This run uses the ASAP7 PDK with modified .lib files. The gates' delay, capacitance and power values were changed, so the results differ from those of the original ASAP7. The other PDK files (.lef, .gds, wire RC) are unchanged.

==> config.mk <==
export PLATFORM = asap7
export DESIGN_NAME = mem_access_unit
export DESIGN_NICKNAME = d
export VERILOG_FILES = /design/src/rtl/mem_access_unit.sv
export SDC_FILE = /design/constraint.sdc
export NUM_CORES = 1
export LEC_CHECK = 0
export BC_NLDM_LIB_FILES = /design/modified/asap7sc7p5t_AO_RVT_FF_nldm_211120.lib /design/modified/asap7sc7p5t_INVBUF_RVT_FF_nldm_220122.lib /design/modified/asap7sc7p5t_OA_RVT_FF_nldm_211120.lib /design/modified/asap7sc7p5t_SIMPLE_RVT_FF_nldm_211120.lib /design/modified/asap7sc7p5t_SEQ_RVT_FF_nldm_220123.lib
export BUFFER_PORTS_ARGS = -buffer_cell BUFx2_ASAP7_75t_R
export CAP_MARGIN = 30
export CORE_ASPECT_RATIO = 1.1
export CORE_UTILIZATION = 57
export CORNER = BC
export CTS_CLUSTER_SIZE = 10
export DETAILED_ROUTE_END_ITERATION = 7
export HOLD_SLACK_MARGIN = 15.0
export MAX_ROUTING_LAYER = M5
export PLACE_DENSITY_LB_ADDON = 0.12
export SLEW_MARGIN = 20
export SYNTH_ARGS = -nofsm -noshare
export SYNTH_HDL_FRONTEND = slang
export SYNTH_SLANG_ARGS = --single-unit
==> constraint.sdc <==
# times in ps, capacitances in fF
create_clock -name clk -period 485 [get_ports clk]
set_input_delay 24.25 -clock clk [delete_from_list [all_inputs] [get_ports clk]]
set_output_delay 24.25 -clock clk [all_outputs]
set_load 10 [all_outputs]
==> src/rtl/mem_access_unit.sv <==
// Load/store initiator for a word-addressed memory with combinational read data.
// Sub-word stores are handled as a read-modify-write; misaligned or illegal sizes report an error.
module mem_access_unit (
    input  logic        clk,
    input  logic        rst,
    input  logic        req,
    input  logic        we,
    input  logic [2:0]  funct3,
    input  logic [31:0] addr,
    input  logic [31:0] wdata,
    output logic        busy,
    output logic        done,
    output logic [31:0] load_data,
    output logic        misaligned,
    output logic [31:0] Address,
    output logic [31:0] Wdata,
    output logic        MemRead,
    output logic        MemWrite,
    input  logic [31:0] Rdata
);

    typedef enum logic [2:0] {IDLE, RD, WR, RMW_RD, RMW_WR, ERR, DONE} state_t;

    state_t      state_q, state_d;
    logic [2:0]  funct3_q;
    logic [31:0] addr_q, wdata_q, merge_q, load_data_q;
    logic        bad_req;
    logic [7:0]  rd_byte;
    logic [15:0] rd_half;
    logic [31:0] ext_d, merged;
    logic [31:0] word_addr;

    assign word_addr = {addr_q[31:2], 2'b00};

    // Size legality and alignment are judged on the live inputs at acceptance.
    always_comb begin
        bad_req = 1'b0;
        case (funct3)
            3'b000, 3'b100: bad_req = 1'b0;
            3'b001, 3'b101: bad_req = addr[0];
            3'b010:         bad_req = (addr[1:0] != 2'b00);
            default:        bad_req = 1'b1;
        endcase
    end

    always_comb begin
        state_d = state_q;
        case (state_q)
            IDLE: if (req) begin
                if (bad_req)              state_d = ERR;
                else if (!we)             state_d = RD;
                else if (funct3 == 3'b010) state_d = WR;
                else                      state_d = RMW_RD;
            end
            RD:      state_d = DONE;
            WR:      state_d = DONE;
            RMW_RD:  state_d = RMW_WR;
            RMW_WR:  state_d = DONE;
            ERR:     state_d = IDLE;
            DONE:    state_d = IDLE;
            default: state_d = IDLE;
        endcase
    end

    always_comb begin
        rd_byte = Rdata[7:0];
        case (addr_q[1:0])
            2'd0: rd_byte = Rdata[7:0];
            2'd1: rd_byte = Rdata[15:8];
            2'd2: rd_byte = Rdata[23:16];
            2'd3: rd_byte = Rdata[31:24];
            default: rd_byte = Rdata[7:0];
        endcase
        rd_half = addr_q[1] ? Rdata[31:16] : Rdata[15:0];
        ext_d = Rdata;
        case (funct3_q)
            3'b000:  ext_d = {{24{rd_byte[7]}}, rd_byte};
            3'b100:  ext_d = {24'h0, rd_byte};
            3'b001:  ext_d = {{16{rd_half[15]}}, rd_half};
            3'b101:  ext_d = {16'h0, rd_half};
            default: ext_d = Rdata;
        endcase
    end

    // funct3_q[1:0] == 00 selects a byte lane, anything else reaching RMW is a halfword.
    always_comb begin
        merged = merge_q;
        if (funct3_q[1:0] == 2'b00) begin
            case (addr_q[1:0])
                2'd0: merged[7:0]   = wdata_q[7:0];
                2'd1: merged[15:8]  = wdata_q[7:0];
                2'd2: merged[23:16] = wdata_q[7:0];
                2'd3: merged[31:24] = wdata_q[7:0];
                default: merged = merge_q;
            endcase
        end else if (addr_q[1]) begin
            merged[31:16] = wdata_q[15:0];
        end else begin
            merged[15:0] = wdata_q[15:0];
        end
    end

    always_comb begin
        busy       = (state_q != IDLE);
        done       = 1'b0;
        misaligned = 1'b0;
        MemRead    = 1'b0;
        MemWrite   = 1'b0;
        Address    = 32'h0;
        Wdata      = 32'h0;
        case (state_q)
            RD, RMW_RD: begin
                MemRead = 1'b1;
                Address = word_addr;
            end
            WR: begin
                MemWrite = 1'b1;
                Address  = word_addr;
                Wdata    = wdata_q;
            end
            RMW_WR: begin
                MemWrite = 1'b1;
                Address  = word_addr;
                Wdata    = merged;
            end
            ERR: begin
                done       = 1'b1;
                misaligned = 1'b1;
            end
            DONE:    done = 1'b1;
            default: ;
        endcase
    end

    assign load_data = load_data_q;

    always_ff @(posedge clk or posedge rst) begin
        if (rst) begin
            state_q     <= IDLE;
            funct3_q    <= 3'b0;
            addr_q      <= 32'h0;
            wdata_q     <= 32'h0;
            merge_q     <= 32'h0;
            load_data_q <= 32'h0;
        end else begin
            state_q <= state_d;
            if (state_q == IDLE && req) begin
                funct3_q <= funct3;
                addr_q   <= addr;
                wdata_q  <= wdata;
            end
            if (state_q == RD)     load_data_q <= ext_d;
            if (state_q == RMW_RD) merge_q     <= Rdata;
        end
    end

endmodule
==> asap7_excerpts/config.mk <==
# Excerpt of asap7/config.mk
# The design's config.mk overrides what is set with ?=.
export DONT_USE_CELLS          = *x1p*_ASAP7* *xp*_ASAP7*
export DONT_USE_CELLS          += SDF* ICG*
export IO_PLACER_H             ?= M4
export IO_PLACER_V             ?= M5
export PLACE_DENSITY ?= 0.60
export MIN_ROUTING_LAYER       ?= M2
export MIN_CLK_ROUTING_LAYER   ?= M4
export MAX_ROUTING_LAYER       ?= M7
==> asap7_excerpts/tech.lef <==
# Excerpt of asap7/lef/asap7_tech_1x_201209.lef
LAYER M2
  TYPE ROUTING ;
  DIRECTION HORIZONTAL ;
  WIDTH 0.018 ;
  PITCH 0.045 0.036 ;
END M2
LAYER M3
  TYPE ROUTING ;
  DIRECTION VERTICAL ;
  PITCH 0.036 ;
  WIDTH 0.018 ;
END M3
LAYER M4
  TYPE ROUTING ;
  DIRECTION HORIZONTAL ;
  PITCH 0.048 ;
  WIDTH 0.024 ;
END M4
LAYER M5
  TYPE ROUTING ;
  DIRECTION VERTICAL ;
  PITCH 0.048 ;
  WIDTH 0.024 ;
END M5
LAYER M6
  TYPE ROUTING ;
  DIRECTION HORIZONTAL ;
  PITCH 0.064 ;
  WIDTH 0.032 ;
END M6
LAYER M7
  TYPE ROUTING ;
  DIRECTION VERTICAL ;
  PITCH 0.064 ;
  WIDTH 0.032 ;
  TYPE ROUTING ;
  DIRECTION VERTICAL ;
END M7
# Excerpt of asap7/lef/asap7sc7p5t_28_R_1x_220121a.lef
SITE asap7sc7p5t
  CLASS CORE ;
  SIZE 0.054 BY 0.270 ;
END asap7sc7p5t
==> asap7_excerpts/setRC.tcl <==
# Excerpt of asap7/setRC.tcl
# kohm/um and fF/um, for estimates until the routed wires are extracted.
set_layer_rc -layer M2 -resistance 4.62311E-02 -capacitance 1.84542E-01
set_layer_rc -layer M3 -resistance 3.63251E-02 -capacitance 1.53955E-01
set_layer_rc -layer M4 -resistance 2.03083E-02 -capacitance 1.89434E-01
set_layer_rc -layer M5 -resistance 1.93005E-02 -capacitance 1.71593E-01
set_layer_rc -layer M6 -resistance 1.18619E-02 -capacitance 1.76146E-01
set_layer_rc -layer M7 -resistance 1.25311E-02 -capacitance 1.47030E-01
set_wire_rc -signal -resistance 3.23151E-02 -capacitance 1.73323E-01
set_wire_rc -clock -resistance 5.13971E-02 -capacitance 1.44549E-01
==> asap7_excerpts/modified/cells.lib <==
/* Modified .lib (not the original ASAP7 values) */
/* Excerpt of the modified library that the flow read. It holds, for a selection of cell families,
   the type with the most total area after synthesis (run 1). Some cells of the worst setup path
   after synthesis (run 1) are included. Delay tables are given for some arcs of that path, cut to
   the rows and columns near its slews and loads. Where several tables fit an arc's edges, the
   slowest sets its delay; tables that set no delay on this path are left out. Further tables are
   examples, with their first few index points only. All files have the units and conditions of the
   first. Everything else is left out. */
/* /design/modified/asap7sc7p5t_AO_RVT_FF_nldm_211120.lib (modified) */
library (asap7sc7p5t_AO_RVT_FF_nldm_211120) {
  delay_model : table_lookup;
  capacitive_load_unit (1,ff);
  leakage_power_unit : "1pW";
  time_unit : "1ps";
  voltage_unit : "1V";
  nom_voltage : 0.77;
  lu_table_template (delay_template_7x7_x1) {
    variable_1 : input_net_transition;
    variable_2 : total_output_net_capacitance;
  }
  cell (AO21x1_ASAP7_75t_R) {
    area : 0.08748;
    leakage_power () {
      value : 61.5113;
    }
    pin (Y) {
      direction : output;
      function : "(A1 * A2) + (B)";
      timing () {
        related_pin : "A1";
        timing_sense : positive_unate;
        timing_type : combinational;
        cell_rise (delay_template_7x7_x1) {
          index_1 ("5, 10");
          index_2 ("0.72, 1.44");
          values ( \
            "11.198, 13.2638", \
            "11.9953, 14.0645" \
          );
        }
      }
    }
    pin (A1) {
      direction : input;
      capacitance : 0.570407;
      rise_capacitance : 0.570407;
      fall_capacitance : 0.562669;
    }
    pin (A2) {
      direction : input;
      capacitance : 0.583439;
      rise_capacitance : 0.583439;
      fall_capacitance : 0.583281;
    }
    pin (B) {
      direction : input;
      capacitance : 0.583706;
      rise_capacitance : 0.576673;
      fall_capacitance : 0.583706;
    }
  }
}
/* /design/modified/asap7sc7p5t_INVBUF_RVT_FF_nldm_220122.lib (modified) */
library (asap7sc7p5t_INVBUF_RVT_FF_nldm_211120) {
  lu_table_template (delay_template_7x7_x1) {
    variable_1 : input_net_transition;
    variable_2 : total_output_net_capacitance;
  }
  cell (BUFx2_ASAP7_75t_R) {
    area : 0.0729;
    leakage_power () {
      value : 111.333;
    }
    pin (Y) {
      direction : output;
      function : "A";
    }
    pin (A) {
      direction : input;
      capacitance : 0.738614;
      rise_capacitance : 0.738614;
      fall_capacitance : 0.738184;
    }
  }
  cell (BUFx3_ASAP7_75t_R) {
    area : 0.08748;
    pin (Y) {
      direction : output;
      function : "A";
      timing () {
        related_pin : "A";
        timing_sense : positive_unate;
        timing_type : combinational;
        cell_fall (delay_template_7x7_x1) {
          index_1 ("5, 10");
          index_2 ("11.52, 23.04, 46.08");
          values ( \
            "25.3468, 36.1474, 57.4446", \
            "27.2629, 38.0799, 59.3867" \
          );
        }
      }
    }
    pin (A) {
      direction : input;
      capacitance : 0.887697;
      rise_capacitance : 0.887508;
      fall_capacitance : 0.887697;
    }
  }
  cell (INVx1_ASAP7_75t_R) {
    area : 0.04374;
    leakage_power () {
      value : 20.222;
    }
    pin (Y) {
      direction : output;
      function : "!A";
    }
    pin (A) {
      direction : input;
      capacitance : 0.847808;
      rise_capacitance : 0.847761;
      fall_capacitance : 0.847808;
    }
  }
  cell (INVx2_ASAP7_75t_R) {
    area : 0.05832;
    pin (Y) {
      direction : output;
      function : "!A";
      timing () {
        related_pin : "A";
        timing_sense : negative_unate;
        timing_type : combinational;
        cell_fall (delay_template_7x7_x1) {
          index_1 ("40, 80, 160");
          index_2 ("2.88, 5.76");
          values ( \
            "14.3957, 20.9491", \
            "18.1821, 26.892", \
            "22.5519, 34.2089" \
          );
        }
      }
    }
    pin (A) {
      direction : input;
      capacitance : 1.63736;
      rise_capacitance : 1.63617;
      fall_capacitance : 1.63736;
    }
  }
}
/* /design/modified/asap7sc7p5t_OA_RVT_FF_nldm_211120.lib (modified) */
library (asap7sc7p5t_OA_RVT_FF_nldm_211120) {
  lu_table_template (delay_template_7x7_x1) {
    variable_1 : input_net_transition;
    variable_2 : total_output_net_capacitance;
  }
  power_lut_template (power_template_7x7_x1) {
    variable_1 : input_transition_time;
    variable_2 : total_output_net_capacitance;
  }
  cell (OA21x2_ASAP7_75t_R) {
    area : 0.10206;
    leakage_power () {
      value : 139.704;
    }
    pin (Y) {
      direction : output;
      function : "(A1 * B) + (A2 * B)";
      timing () {
        related_pin : "B";
        timing_sense : positive_unate;
        timing_type : combinational;
        when : "(A1 * A2)";
        cell_fall (delay_template_7x7_x1) {
          index_1 ("20, 40");
          index_2 ("1.44, 2.88, 5.76");
          values ( \
            "19.5997, 21.9884, 26.1696", \
            "24.8006, 27.2932, 31.5818" \
          );
        }
      }
      internal_power () {
        related_pin : "B";
        when : "(!A1 * A2)";
        rise_power (power_template_7x7_x1) {
          index_1 ("5, 10, 20");
          index_2 ("1.44, 2.88, 5.76");
          values ( \
            "0.236577, 0.247525, 0.259725", \
            "0.230148, 0.24037, 0.253219", \
            "0.224966, 0.232281, 0.236787" \
          );
        }
      }
    }
    pin (A1) {
      direction : input;
      capacitance : 0.810048;
      rise_capacitance : 0.799257;
      fall_capacitance : 0.810048;
    }
    pin (A2) {
      direction : input;
      capacitance : 0.849522;
      rise_capacitance : 0.849522;
      fall_capacitance : 0.849432;
    }
    pin (B) {
      direction : input;
      capacitance : 0.833581;
      rise_capacitance : 0.833581;
      fall_capacitance : 0.82432;
    }
  }
}
/* /design/modified/asap7sc7p5t_SIMPLE_RVT_FF_nldm_211120.lib (modified) */
library (asap7sc7p5t_SIMPLE_RVT_FF_nldm_250407) {
  lu_table_template (delay_template_7x7) {
    variable_1 : input_net_transition;
    variable_2 : total_output_net_capacitance;
  }
  power_lut_template (power_template_7x7) {
    variable_1 : input_transition_time;
    variable_2 : total_output_net_capacitance;
  }
  cell (AND2x2_ASAP7_75t_R) {
    area : 0.08748;
    cell_leakage_power : 102.356;
    leakage_power () {
      value : 102.356;
    }
    pin (Y) {
      direction : output;
      function : "(A * B)";
      timing () {
        related_pin : "A";
        timing_sense : positive_unate;
        timing_type : combinational;
        cell_rise (delay_template_7x7) {
          index_1 ("5, 10, 20");
          index_2 ("1.44, 2.88, 5.76");
          values ( \
            "17.4452, 20.4323, 25.5851", \
            "18.6096, 21.5939, 26.7399", \
            "20.6877, 23.6878, 28.8491" \
          );
        }
      }
    }
    pin (A) {
      direction : input;
      capacitance : 0.763461;
      rise_capacitance : 0.763461;
      fall_capacitance : 0.748219;
    }
    pin (B) {
      direction : input;
      capacitance : 0.778965;
      rise_capacitance : 0.777788;
      fall_capacitance : 0.778965;
    }
  }
  cell (MAJx2_ASAP7_75t_R) {
    area : 0.13122;
    cell_leakage_power : 124.44;
    leakage_power () {
      value : 124.44;
    }
    pin (Y) {
      direction : output;
      function : "(A * B) + (A * C) + (B * C)";
      timing () {
        related_pin : "A";
        timing_sense : positive_unate;
        timing_type : combinational;
        cell_rise (delay_template_7x7) {
          index_1 ("5, 10, 20");
          index_2 ("1.44, 2.88");
          values ( \
            "13.7316, 15.856", \
            "14.925, 17.0462", \
            "17.2858, 19.4006" \
          );
        }
      }
    }
    pin (A) {
      direction : input;
      capacitance : 0.759102;
      rise_capacitance : 0.759102;
      fall_capacitance : 0.75875;
    }
    pin (B) {
      direction : input;
      capacitance : 1.4383;
      rise_capacitance : 1.4256;
      fall_capacitance : 1.4383;
    }
    pin (C) {
      direction : input;
      capacitance : 1.23862;
      rise_capacitance : 1.23569;
      fall_capacitance : 1.23862;
    }
  }
  cell (NAND2x1_ASAP7_75t_R) {
    area : 0.08748;
    cell_leakage_power : 67.181;
    leakage_power () {
      value : 67.181;
    }
    pin (Y) {
      direction : output;
      function : "(!A) + (!B)";
      timing () {
        related_pin : "A";
        timing_sense : negative_unate;
        timing_type : combinational;
        cell_rise (delay_template_7x7) {
          index_1 ("5, 10, 20");
          index_2 ("0.72, 1.44, 2.88");
          values ( \
            "7.21209, 9.0742, 12.6938", \
            "8.7364, 10.6096, 14.2539", \
            "11.4337, 13.6625, 17.4505" \
          );
        }
      }
      internal_power () {
        related_pin : "B";
        rise_power (power_template_7x7) {
          index_1 ("5, 10, 20");
          index_2 ("0.72, 1.44, 2.88");
          values ( \
            "0.297841, 0.325636, 0.351069", \
            "0.271648, 0.295764, 0.323814", \
            "0.262389, 0.276815, 0.29617" \
          );
        }
      }
    }
    pin (A) {
      direction : input;
      capacitance : 1.25162;
      rise_capacitance : 1.25162;
      fall_capacitance : 1.21256;
    }
    pin (B) {
      direction : input;
      capacitance : 1.25344;
      rise_capacitance : 1.25157;
      fall_capacitance : 1.25344;
    }
  }
  cell (NOR2x1_ASAP7_75t_R) {
    area : 0.08748;
    cell_leakage_power : 47.2491;
    leakage_power () {
      value : 47.2491;
    }
    pin (Y) {
      direction : output;
      function : "(!A * !B)";
      timing () {
        related_pin : "A";
        timing_sense : negative_unate;
        timing_type : combinational;
        cell_rise (delay_template_7x7) {
          index_1 ("5, 10");
          index_2 ("0.72, 1.44");
          values ( \
            "5.35426, 6.84497", \
            "6.316, 7.85429" \
          );
        }
      }
    }
    pin (A) {
      direction : input;
      capacitance : 1.03497;
      rise_capacitance : 1.00011;
      fall_capacitance : 1.03497;
    }
    pin (B) {
      direction : input;
      capacitance : 1.04898;
      rise_capacitance : 1.04898;
      fall_capacitance : 1.04712;
    }
  }
  cell (OR3x1_ASAP7_75t_R) {
    area : 0.08748;
    cell_leakage_power : 50.9647;
    leakage_power () {
      value : 50.9647;
    }
    pin (Y) {
      direction : output;
      function : "(A) + (B) + (C)";
      timing () {
        related_pin : "A";
        timing_sense : positive_unate;
        timing_type : combinational;
        cell_fall (delay_template_7x7) {
          index_1 ("20, 40");
          index_2 ("0.72, 1.44, 2.88");
          values ( \
            "20.975, 23.4001, 27.4469", \
            "25.2065, 27.7139, 31.8649" \
          );
        }
      }
    }
    pin (A) {
      direction : input;
      capacitance : 0.627547;
      rise_capacitance : 0.627547;
      fall_capacitance : 0.626368;
    }
    pin (B) {
      direction : input;
      capacitance : 0.58866;
      rise_capacitance : 0.577402;
      fall_capacitance : 0.58866;
    }
    pin (C) {
      direction : input;
      capacitance : 0.620417;
      rise_capacitance : 0.607836;
      fall_capacitance : 0.620417;
    }
  }
  cell (TIEHIx1_ASAP7_75t_R) {
    area : 0.04374;
    cell_leakage_power : 0.579447;
    leakage_power () {
      value : 0.579447;
    }
    pin (H) {
      direction : output;
      function : "1";
    }
  }
  cell (XOR2x2_ASAP7_75t_R) {
    area : 0.16038;
    cell_leakage_power : 111.981;
    leakage_power () {
      value : 111.981;
    }
    pin (Y) {
      direction : output;
      function : "(A * !B) + (!A * B)";
      timing () {
        related_pin : "A";
        timing_sense : non_unate;
        timing_type : combinational;
        cell_rise (delay_template_7x7) {
          index_1 ("5, 10, 20");
          index_2 ("1.44, 2.88, 5.76");
          values ( \
            "21.1238, 23.4879, 27.5124", \
            "22.4656, 24.8335, 28.8571", \
            "24.7992, 27.1691, 31.1953" \
          );
        }
      }
    }
    pin (A) {
      direction : input;
      capacitance : 1.25474;
      rise_capacitance : 1.15759;
      fall_capacitance : 1.25474;
    }
    pin (B) {
      direction : input;
      capacitance : 1.36299;
      rise_capacitance : 1.36299;
      fall_capacitance : 1.35475;
    }
  }
}
/* /design/modified/asap7sc7p5t_SEQ_RVT_FF_nldm_220123.lib (modified) */
library (asap7sc7p5t_SEQ_RVT_FF_nldm_220123) {
  lu_table_template (delay_template_7x7) {
    variable_1 : input_net_transition;
    variable_2 : total_output_net_capacitance;
  }
  power_lut_template (passive_power_template_7x1) {
    variable_1 : input_transition_time;
  }
  cell (DFFASRHQNx1_ASAP7_75t_R) {
    area : 0.37908;
    leakage_power () {
      value : 219.272;
    }
    pin (QN) {
      direction : output;
      function : "IQN";
      timing () {
        related_pin : "CLK";
        timing_sense : non_unate;
        timing_type : rising_edge;
        cell_rise (delay_template_7x7) {
          index_1 ("5, 10");
          index_2 ("5.76, 11.52");
          values ( \
            "45.9064, 59.406", \
            "47.1577, 60.6877" \
          );
        }
      }
    }
    pin (CLK) {
      direction : input;
      capacitance : 0.558499;
      rise_capacitance : 0.558499;
      fall_capacitance : 0.558283;
      internal_power () {
        when : "(!D * !RESETN * !SETN * !QN)";
        rise_power (passive_power_template_7x1) {
          index_1 ("5, 10, 20");
          values ( \
            "0.377985, 0.372516, 0.367218" \
          );
        }
      }
    }
    pin (D) {
      direction : input;
      capacitance : 0.692006;
      rise_capacitance : 0.692006;
      fall_capacitance : 0.688767;
    }
    pin (RESETN) {
      direction : input;
      capacitance : 0.891229;
      rise_capacitance : 0.891229;
      fall_capacitance : 0.888336;
    }
    pin (SETN) {
      direction : input;
      capacitance : 1.29255;
      rise_capacitance : 1.28994;
      fall_capacitance : 1.29255;
    }
    ff (IQN,IQNN) {
      clear : "!SETN";
      clocked_on : "CLK";
      next_state : "!D";
      preset : "!RESETN";
    }
  }
}
(results with the modified .lib)
Cells and area after synthesis (run 1), for the excerpt's cell types:

Cells by type
* DFFASRHQNx1: number 134, area of all instances 50.797 µm²
* OA21x2: number 118, area of all instances 12.043 µm²
* NAND2x1: number 106, area of all instances 9.273 µm²
* NOR2x1: number 33, area of all instances 2.887 µm²
* AND2x2: number 32, area of all instances 2.799 µm²
* OR3x1: number 29, area of all instances 2.537 µm²
* BUFx2: number 30, area of all instances 2.187 µm²
* AO21x1: number 23, area of all instances 2.012 µm²
* INVx1: number 38, area of all instances 1.662 µm²
* BUFx3: number 17, area of all instances 1.487 µm²
* INVx2: number 5, area of all instances 0.292 µm²
* XOR2x2: number 1, area of all instances 0.160 µm²
* MAJx2: number 1, area of all instances 0.131 µm²
* TIEHIx1: number 1, area of all instances 0.044 µm²
* other types (21): number 130, area of all instances 16.621 µm²
* all cells: number 698, area of all instances 104.932 µm²

Cell delays on the worst setup path before layout (run 1):

No wires, ideal clock.

* kind: reg-to-output
* clock arrival at the launching flip-flop: 0.0 ps

Arcs
* DFFASRHQNx1: timing arc CLK->QN, edges rise->rise, input transition 0.0 ps, load 7.72 fF, cell delay 49.2 ps, arrival at the output 49.2 ps
* INVx2: timing arc A->Y, edges rise->fall, input transition 45.0 ps, load 3.76 fF, cell delay 17.0 ps, arrival at the output 66.2 ps
* OR3x1: timing arc A->Y, edges fall->fall, input transition 21.2 ps, load 0.89 fF, cell delay 21.8 ps, arrival at the output 88.0 ps
* BUFx3: timing arc A->Y, edges fall->fall, input transition 9.1 ps, load 14.62 fF, cell delay 29.8 ps, arrival at the output 117.8 ps
* OA21x2: timing arc B->Y, edges fall->fall, input transition 32.1 ps, load 0.89 fF, cell delay 21.8 ps, arrival at the output 139.7 ps
* BUFx3: timing arc A->Y, edges fall->fall, input transition 7.8 ps, load 13.98 fF, cell delay 28.7 ps, arrival at the output 168.4 ps
* OAI22x1: timing arc A2->Y, edges fall->rise, input transition 30.9 ps, load 10.00 fF, cell delay 45.2 ps, arrival at the output 213.5 ps

* arrival time: 213.5 ps
* required time: 460.8 ps
* slack: 247.2 ps

(results with the modified .lib)
==> metrics, run 1 <==
clock root cell=BUFx4; commonest non-fill, non-tap cell in the layout=BUFx2; first-pass GRT wire length=4.31 mm; FF-to-FF Start=state_q[0]$_DFFE_PP0P_; Max-Cap Viols=0; Seq/Total Area, Yosys=48.4%; number of antenna diodes=0; skew final=7.01 ps; Tcrit/Tclk final=83.5%; Worst-path clk slew=16 ps; # resized after CTS=0; Final HPWL DP=1.85 mm; Min-Delay Path Class=in -> reg; setup violators final=0; R2R depth=7; Post-DRT Antenna Nets=0; setup TNS=0 ps; Final Max Tran Viols=0; Synth cell types=35; Hold Crit Endpoint=load_data[20]$_DFFE_PP0P_; Combinational Power Share=61.9%; cell area after layout=164 sq um; Crit path largest cell delay=88 ps; Hold Path Depth=5; syn avg cell area=0.150 sq um; leading cell types in the layout, fill and taps excluded=627 x BUFx2, 134 x DFFASRHQNx1, 134 x TIEHIx1, 118 x OA21x2, 106 x NAND2x1; Max-slew headroom=42.1%; fin crit period=405 ps; DR pass1 iterations=4; I/O Pins=204; Hold Startpoint=Rdata[20]; CP max stage cell=AND2x2; Peak Freq=2470 MHz; H-tree depth=4; R2R Setup Slk=174 ps; Critical Path Sink Type=output port; sequential power share=26.0%; Worst Tran Pin Value=185 ps; initial core utilization=57.9%; mapped cell area=105 sq um; Ys Warns=1; number of remaining DRC errors=0; crit start category=flop; FP Rows=52; Worst-Skew Late Latency=85 ps; global route total overflow=0; Crit Path Max Fanout=31; overall routing resource usage=18.1%; die area=242 sq um; RSZ-0062 raised after global routing=false; Via density=6.91; RR Endpoint=state_q[2]$_DFFE_PP0P_; maximum VDD drop=7410 uV; Die X-Extent=14.9 um; DR iter-0 viols=247; CP Cell Sequence=INVx2, OR3x1, BUFx3, AND2x2, NOR2x1, BUFx2; CP startpoint=state_q[0]$_DFFE_PP0P_; vias in the first global route=8,696; largest net degree at the start of global routing=52; area of the core=181 sq um; crit path DAT=381 ps; Psw=2010 uW; clock network power share=12.1%; share of cells above drive strength 1=58.7%; Layout area overhead=56.0%; setup repair bufs after CTS=0; Port Buffers=201; Hold Vio Cnt, Final=0; WS Path Type=reg -> out; placed cell areas=127 sq um; Int Pwr=2100 uW; fin nets=1,540; clk sinks=134; Bufs on Longest Clock Path=2; dpl cells=1,097; via count=10,739; Pwr Total=4110 uW; sw frac=49.0%; Wirelength per Cell=2.25 um; status=finished clean; GPL Wtd Cong=0.636; Worst EP required=461 ps; flops & latches, synth=134; Leak=0.0994 uW; PwrDens=25,100 nW/um^2; cell count after synthesis=698; CTS tree=done; die height=16.2 um; total wire length=3.50 mm; Non-Filler Instances=1,554; total CTS buffers=17
==> layout make-up <==
| class | count | area, sq um |
|---|---|---|
| multi-input cells | 467 | 47.8 |
| clock inverters | 6 | 0.437 |
| tie cells | 136 | 5.95 |
| fillers | 567 | 17.5 |
| repair buffers | 638 | 48.1 |
| inverters | 43 | 1.98 |
| well taps | 104 | 3.03 |
| clock buffers | 26 | 5.57 |
| flip-flops and latches | 134 | 50.8 |
==> power groups by stage <==
stage | sequential, uW | clock (uW) | combinational (uW)
finish | 1070 | 496 | 2540
detailed placement | 1060 | 0 | 2220
global route | 1070 | 504 | 2590
global placement | 1070 | 0 | 2210
floorplan | 1020 | 0 | 1930
CTS | 1050 | 490 | 2380
==> stage by stage <==
stage	setup WS (ps)	hold slack [ps]	util, %
global route	71.6	17.1	90.3
CTS	86.1	-35.4	82.4
detailed placement	175	32.0	69.9
finish	80.2	18.0	90.3
global placement	178	31.9	69.0
floorplan	135	27.1	-
==> critical path: cells and delay by family (launching register included) <==
kind	cells	cell delay, ps
buf+inv	3	95
flops	1	54
simple gates	3	129
==> metal layers <==
metal	vias up	track usage [%]	wire, um
M4	219	4.30	433
M2	5599	27.9	958
M3	1169	30.9	1930
M7	-	-	0
M5	0	4.64	178
M6	0	-	0
M1	3752	-	-
==> how the worst max path moves through the flow <==
stage / endpoint / slack, ps
after floorplan: addr_q[0]$_DFFE_PP0P_ / 135
after global placement: Address[4] / 178
after detailed placement: Address[3] / 175
after CTS: Address[8] / 86
after global routing: Address[22] / 72
final: Address[23] / 80
==> cell usage after synthesis, drive strengths merged <==
cell	n	share of area (%)
OR5	1	0.11
OA211	3	0.33
AO22	3	0.38
AOI22	12	1.7
OA21	118	11
BUF	52	4.1
AO222	3	0.50
TIELO	1	0.042
AO221	12	1.7
MAJ	1	0.13
OAI21	10	1.1
OR2	2	0.17
AND2	33	2.8
AO32	8	0.89
OR3	29	2.4
AOI21	3	0.33
NAND2	107	9.0
INV	43	1.9
NOR2	33	2.8
OAI22	25	3.5
TIEHI	1	0.042
AND3	27	2.4
XOR2	1	0.15
AOI221	2	0.39
OA22	10	1.4
AO21	23	1.9
AO33	1	0.14
DFFASRHQN	134	48
==> cell families after synthesis <==
| kind of cell | count (synthesis) | synth area share [%] |
|---|---|---|
| compound gates | 233 | 25.7 |
| xor+xnor | 1 | 0.153 |
| fa+ha+maj | 1 | 0.125 |
| buf+inv | 95 | 5.97 |
| flops | 134 | 48.4 |
| other cells | 2 | 0.0834 |
| simple gates | 232 | 19.6 |
==> flip-flops by register name (all words and copies together), names as in the netlist <==
| name | cells |
|---|---|
| load_data | 32 |
| wdata_q | 32 |
| addr_q | 32 |
| funct3_q | 3 |
| state_q | 3 |
| merge_q | 32 |
==> repair_timing <==
item | in CTS | in global routing
setup endpoints to repair | 0 | 0
hold buffers | 227 | 198
endpoints found under the hold margin | 268 | 132
Note: power is estimated with default switching activity, not from simulation.
==> run 2: changes to the inputs <==
--- a/config.mk
+++ b/config.mk
@@ -5,11 +5,12 @@
 export SDC_FILE = /design/constraint.sdc
 export NUM_CORES = 1
 export LEC_CHECK = 0
+export ABC_AREA = 1
 export BC_NLDM_LIB_FILES = /design/modified/asap7sc7p5t_AO_RVT_FF_nldm_211120.lib /design/modified/asap7sc7p5t_INVBUF_RVT_FF_nldm_220122.lib /design/modified/asap7sc7p5t_OA_RVT_FF_nldm_211120.lib /design/modified/asap7sc7p5t_SIMPLE_RVT_FF_nldm_211120.lib /design/modified/asap7sc7p5t_SEQ_RVT_FF_nldm_220123.lib
 export BUFFER_PORTS_ARGS = -buffer_cell BUFx2_ASAP7_75t_R
 export CAP_MARGIN = 30
 export CORE_ASPECT_RATIO = 1.1
-export CORE_UTILIZATION = 57
+export CORE_UTILIZATION = 56
 export CORNER = BC
 export CTS_CLUSTER_SIZE = 10
 export DETAILED_ROUTE_END_ITERATION = 7
==> constraint.sdc (replaced) <==
# times in ps, capacitances in fF
create_clock -name clk -period 397 [get_ports clk]
set_input_delay 19.85 -clock clk [delete_from_list [all_inputs] [get_ports clk]]
set_output_delay 19.85 -clock clk [all_outputs]
set_load 10 [all_outputs]
(results with the modified .lib)
==> metrics, run 2 <==
status=finished clean; share of cells above drive strength 1=47.4% (-11 points); clk sinks=134 (unchanged); Pwr Total=5050 uW (+23%); Max-slew headroom=43.3% (+1.2 points); RSZ-0062 raised after global routing=false; area of the core=218 sq um (+20%); Reg area=50.8 sq um (unchanged); dpl cells=1,326 (+21%); leading cell types in the layout, fill and taps excluded=685 x BUFx2, 173 x NOR2x1, 134 x DFFASRHQNx1, 134 x TIEHIx1, 122 x INVx1; Worst EP required=377 ps (-84 ps); setup TNS=0 ps (unchanged); Wirelength per Cell=2.10 um (-6.8%); Non-Filler Instances=1,840 (+18%); Leak=0.103 uW (+3.9%); Layout area overhead=48.8%; Ys Warns=1 (unchanged); largest net degree at the start of global routing=62 (+19%); Final Max Tran Viols=0 (unchanged); total wire length=3.86 mm (+10%); Critical Path Sink Type=output port; setup violators final=0 (unchanged); Die X-Extent=16.2 um (+8.3%); top-count cell post-synth=NOR2x1; initial core utilization=56.9% (-0.99 points); cell count after synthesis=921 (+32%); vias in the first global route=10,130 (+16%); WS Path Type=reg -> out; Final HPWL DP=2.17 mm (+17%); Combinational Power Share=64.8% (+2.9 points); commonest non-fill, non-tap cell in the layout=BUFx2; area of the multi-input gates=61.6 sq um (+29%); Via density=6.50 (-6.0%); Top Metal Used=M5; Synth cell types=28 (-20%); final setup margin=10.7 ps (-69.5 ps); Worst-Skew Late Latency=82 ps (-3 ps); mapped cell area=124 sq um (+18%); Bufs on Longest Clock Path=2 (unchanged); clock root cell=BUFx4; Min-Delay Path Class=in -> reg; fin crit period=386 ps; ys async rst share=100% (unchanged); H-tree depth=4 (unchanged); Synth top cells by count=173 x NOR2x1, 134 x DFFASRHQNx1, 123 x INVx1, 116 x AO21x1, 103 x AOI21x1; Core Util, Final=84.7% (-5.6 points); Worst-path clk slew=16 ps (about the same); overall routing resource usage=18.7% (+0.57 points); CTS tree=done; crit start category=flop; FP Rows=57 (+9.6%); crit path DAT=366 ps (-14 ps); PwrDens=27,400 nW/um^2 (+9.2%); Port Buffers=201 (unchanged); Worst Tran Pin Value=182 ps (-3.78 ps); Post-DRT Antenna Nets=0 (unchanged); Fillers=875 (+54%); GPL Wtd Cong=0.644 (+1.2%); fin nets=1,817 (+18%); maximum VDD drop=8040 uV (+8.5%); Synth area leaders=DFFASRHQNx1 41%, NOR2x1 12%, AOI21x1 9.7%, AO21x1 8.2%, NOR2x2 6.7%; routed wl M4=433 um (unchanged); DR iter-0 viols=237 (-4.0%); setup repair bufs after CTS=0 (unchanged); flops & latches, synth=134 (unchanged); total CTS buffers=17 (unchanged); Post-synth top flop=DFFASRHQNx1; wl on M2=1.16 mm (+21%); Peak Freq=2590 MHz; Tcrit/Tclk final=97.3%; Yosys top cell area share=41.0% (-7.4 points); leading area contributor after synthesis=DFFASRHQNx1; skew final=4.88 ps (-2.12 ps); Hold Vio Cnt, Final=0 (unchanged); die height=17.6 um (+8.4%); via count=11,953 (+11%); number of antenna diodes=0 (unchanged); syn avg cell area=0.135 sq um (-10%); I/O Pins=204 (unchanged); dpl ws=95.3 ps (-79.9 ps); Max-Cap Viols=0 (unchanged); global route total overflow=0 (unchanged); number of remaining DRC errors=0 (unchanged); M3 WL post-DR=2.11 mm (+9.6%); clock network power share=10.7% (-1.4 points); die area=285 sq um (+18%); Crit Path Max Fanout=25 (-19%); Seq/Total Area, Yosys=41.0% (-7.4 points); sw frac=53.3% (+4.4 points); sequential power share=24.5% (-1.5 points); DR pass1 iterations=4 (unchanged); Int Pwr=2360 uW (+13%); first-pass GRT wire length=5.22 mm (+21%); Psw=2700 uW (+34%)
run 2: cell count changes in the layout (fill, tap and decap cells not counted), moves of 27 or more:
cell	previous run	this run
NOR2x1	33	173
OA21x2	118	9
AOI21x1	3	103
AO21x1	23	116
INVx1	37	122
NAND2x1	106	37
BUFx2	627	685
NOR2x2	0	57
OR3x1	28	1
run 2: final cells by class:
type | instances | share of cell area [%]
Clock inverter | 8 | 0.348
Sequential cell | 134 | 27.5
Timing Repair Buffer | 698 | 28.0
Inverter | 133 | 3.29
Multi-Input combinational cell | 594 | 33.4
Clock buffer | 23 | 2.43
Tie cell | 136 | 3.23
Tap cell | 114 | 1.80
run 2: repair_timing:
action,CTS,global route
hold buffers,274,209
hold endpoints to repair,181,158
setup endpoints to repair,0,10
resized for setup,0,1
run 2: logic make-up after synthesis:
logic type      synth area share (%)
simple gates                    25.8
compound gates                  23.9
buf+inv                         9.22
flops                           41.0
other cells                   0.0706
run 2: critical path, cell delays in order, from the launching register on:
cell	delay, ps
DFFASRHQNx1	56
INVx2	13
AND3x1	33
BUFx3	48
AOI21x1	28
INVx1	35
AOI21x1	11
INVx1	9
BUFx2	31
run 2: routing by layer:
layer  vias to the layer above  GRT usage (%)
M1                        4386              -
M5                           0           3.83
M4                         172           3.60
M2                        6348           30.2
M7                           -              -
M6                           0              -
M3                        1047           32.0
run 2: power by group through the flow:
| stage | clock, uW | combinational [uW] | sequential, uW |
|---|---|---|---|
| 2_1_floorplan | 0 | 2520 | 1200 |
| 6_report | 539 | 3280 | 1240 |
| 5_1_grt | 553 | 3360 | 1250 |
| 4_1_cts | 537 | 3090 | 1230 |
| 3_3_place_gp | 0 | 2850 | 1240 |
| 3_5_place_dp | 0 | 2870 | 1240 |
run 2: path summary, 6_finish.rpt:
kind	from	to	slack, ps	cells past startpoint
worst max-delay path	state_q[1]$_DFFE_PP0P_	Wdata[14]	11	8
worst min-delay path	Rdata[0]	merge_q[0]$_DFFE_PP0P_	17	6
worst max register to register	state_q[1]$_DFFE_PP0P_	addr_q[6]$_DFFE_PP0P_	76	8
worst min register to register	load_data[7]$_DFFE_PP0P_	load_data[7]$_DFFE_PP0P_	35	1
max in group asynchronous	rst	merge_q[19]$_DFFE_PP0P_	279	7
min in group asynchronous	rst	load_data[24]$_DFFE_PP0P_	23	6
run 2: through the flow:
| step | hold slack, ps | area, sq um |
|---|---|---|
| 2_1_floorplan | 20.9 | 130 |
| 3_3_place_gp | 33.2 | 143 |
| 3_5_place_dp | 33.1 | 144 |
| 4_1_cts | -38.2 | 169 |
| 5_1_grt | 15.8 | 184 |
| 6_report | 17.3 | 184 |
==> run 3: changes to the inputs <==
--- a/config.mk
+++ b/config.mk
@@ -8,9 +8,8 @@
 export ABC_AREA = 1
 export BC_NLDM_LIB_FILES = /design/modified/asap7sc7p5t_AO_RVT_FF_nldm_211120.lib /design/modified/asap7sc7p5t_INVBUF_RVT_FF_nldm_220122.lib /design/modified/asap7sc7p5t_OA_RVT_FF_nldm_211120.lib /design/modified/asap7sc7p5t_SIMPLE_RVT_FF_nldm_211120.lib /design/modified/asap7sc7p5t_SEQ_RVT_FF_nldm_220123.lib
 export BUFFER_PORTS_ARGS = -buffer_cell BUFx2_ASAP7_75t_R
-export CAP_MARGIN = 30
-export CORE_ASPECT_RATIO = 1.1
-export CORE_UTILIZATION = 56
+export CAP_MARGIN = 20
+export CORE_UTILIZATION = 45
 export CORNER = BC
 export CTS_CLUSTER_SIZE = 10
 export DETAILED_ROUTE_END_ITERATION = 7
(results with the modified .lib)
==> metrics, run 3 (same netlist as run 2, synthesis figures left out) <==
status=finished clean; dpl ws=102 ps (+7.06 ps); fin nets=1,820 (+0.17%); Hold Vio Cnt, Final=0 (unchanged); WS Path Type=reg -> out; leading cell types in the layout, fill and taps excluded=692 x BUFx2, 173 x NOR2x1, 134 x DFFASRHQNx1, 134 x TIEHIx1, 121 x INVx1; M4 Track Usage GR=3.43% (-0.17 points); initial core utilization=45.5% (-11 points); Port Buffers=201 (unchanged); FF-to-FF Start=state_q[1]$_DFFE_PP0P_; Max-Cap Viols=0 (unchanged); M2 Resource Use GR=24.6% (-5.7 points); share of cells above drive strength 1=47.6% (+0.18 points); total CTS buffers=17 (unchanged); DR iter-0 viols=241 (+1.7%); RSZ-0062 raised after global routing=false; I/O Pins=204 (unchanged); die height=18.6 um (+5.6%); first-pass GRT wire length=4.97 mm (-4.9%); GPL Wtd Cong=0.640 (-0.57%); fin crit period=381 ps (-5.14 ps); Layout area overhead=49.2%; skew final=5.80 ps (+0.916 ps); busiest grt layer=M2; commonest non-fill, non-tap cell in the layout=BUFx2; CTS tree=done; Die X-Extent=18.6 um (+15%); Bufs on Longest Clock Path=2 (unchanged); die area=346 sq um (+21%); Worst-path clk slew=16 ps (about the same); M3 Use GR=24.4% (-7.6 points); Worst EP required=377 ps (about the same); setup violators final=0 (unchanged); placed cell areas=144 sq um (-0.20%); global route total overflow=0 (unchanged); CP startpoint=addr_q[1]$_DFFE_PP0P_; Wirelength per Cell=1.86 um (-11%); FP Rows=61 (+7.0%); clock root cell=BUFx4; DR pass1 iterations=4 (unchanged); crit path DAT=361 ps (-5 ps); dpl cells=1,330 (+0.30%); Leak=0.103 uW (about the same); overall routing resource usage=14.8% (-3.9 points); final setup margin=15.9 ps (+5.14 ps); total wire length=3.45 mm (-11%); Post-DRT Antenna Nets=0 (unchanged); routed wl M4=283 um (-35%); Final HPWL DP=2.24 mm (+3.0%); via count=11,321 (-5.3%); Via density=6.11 (-5.9%); Critical Path Sink Type=output port; hold slack=16.0 ps (-1.27 ps); largest net degree at the start of global routing=65 (+4.8%); clk sinks=134 (unchanged); M3 WL post-DR=1.85 mm (-13%); Non-Filler Instances=1,852 (+0.65%); wl on M2=1.20 mm (+3.6%); vias in the first global route=9,848 (-2.8%); number of antenna diodes=0 (unchanged); area of the core=272 sq um (+25%); Worst Tran Pin Value=201 ps (+19.4 ps); setup TNS=0 ps (unchanged); Max-slew headroom=37.2% (-6.1 points); H-tree depth=4 (unchanged); maximum VDD drop=12,400 uV (+55%); Final Max Tran Viols=0 (unchanged); Peak Freq=2620 MHz (+1.3%); Worst-Skew Late Latency=84 ps (+2 ps); Min-Delay Path Class=in -> async; PwrDens=27,200 nW/um^2 (-0.84%); setup repair bufs after CTS=0 (unchanged); cell area after layout=185 sq um (+0.28%); crit start category=flop; Crit Path Max Fanout=23 (-8.0%); number of remaining DRC errors=0 (unchanged); Tcrit/Tclk final=96.0% (-1.3 points)
## run 3: cell count changes in the layout (fill, tap and decap cells not counted), sizes merged
cell,previous run,this run
INV,141,144
BUF,721,722
## run 3: path summary, 6_finish.rpt
| kind | to | depth (start not counted) | slack [ps] |
|---|---|---|---|
| setup / recovery | Wdata[19] | 7 | 16 |
| hold / removal | state_q[0]$_DFFE_PP0P_ | 6 | 16 |
| setup reg to reg | addr_q[26]$_DFFE_PP0P_ | 8 | 88 |
| hold reg to reg | load_data[7]$_DFFE_PP0P_ | 1 | 35 |
| max in group asynchronous | load_data[0]$_DFFE_PP0P_ | 6 | 297 |
| min in group clk | load_data[16]$_DFFE_PP0P_ | 7 | 17 |
## run 3: critical path, stage by stage (launching register included)
cell and delay [ps]:
DFFASRHQNx1 65, INVx2 59, AO21x1 50, INVx3 31, NAND2x1 10, AOI22x1 11
INVx1 10, BUFx2 32
## run 3: per-stage QoR
stage / util (%) / power [uW]
after floorplan: - / 3710
after global placement: 52.8 / 4100
after detailed placement: 52.8 / 4120
after CTS: 62.1 / 4880
after global routing: 68.0 / 5160
final: 68.0 / 5030
## run 3: final cells by class
type | count | area (sq um)
Tie cell | 136 | 5.95
Sequential cell | 134 | 50.8
Clock buffer | 21 | 4.49
Clock inverter | 11 | 0.933
Timing Repair Buffer | 701 | 51.5
Inverter | 133 | 6.07
Fill cell | 1447 | 87.2
Multi-Input combinational cell | 594 | 61.6
Tap cell | 122 | 3.56
## run 3: metal layers
layer,up-vias,share of wire [%]
M1,4393,-
M2,6143,35
M3,641,54
M4,144,8.2
M5,0,3.4
M6,0,0
M7,-,0
## run 3: power by group
| group | internal, uW | switching (uW) |
|---|---|---|
| Clock | 299 | 262 |
| Sequential | 969 | 260 |
| Combinational | 1110 | 2130 |
## run 3: timing repair
action,4_1_cts,5_1_grt
hold buffers,273,217
hold endpoints to repair,172,148
gates resized for setup,0,1
endpoints found under the setup margin,0,4
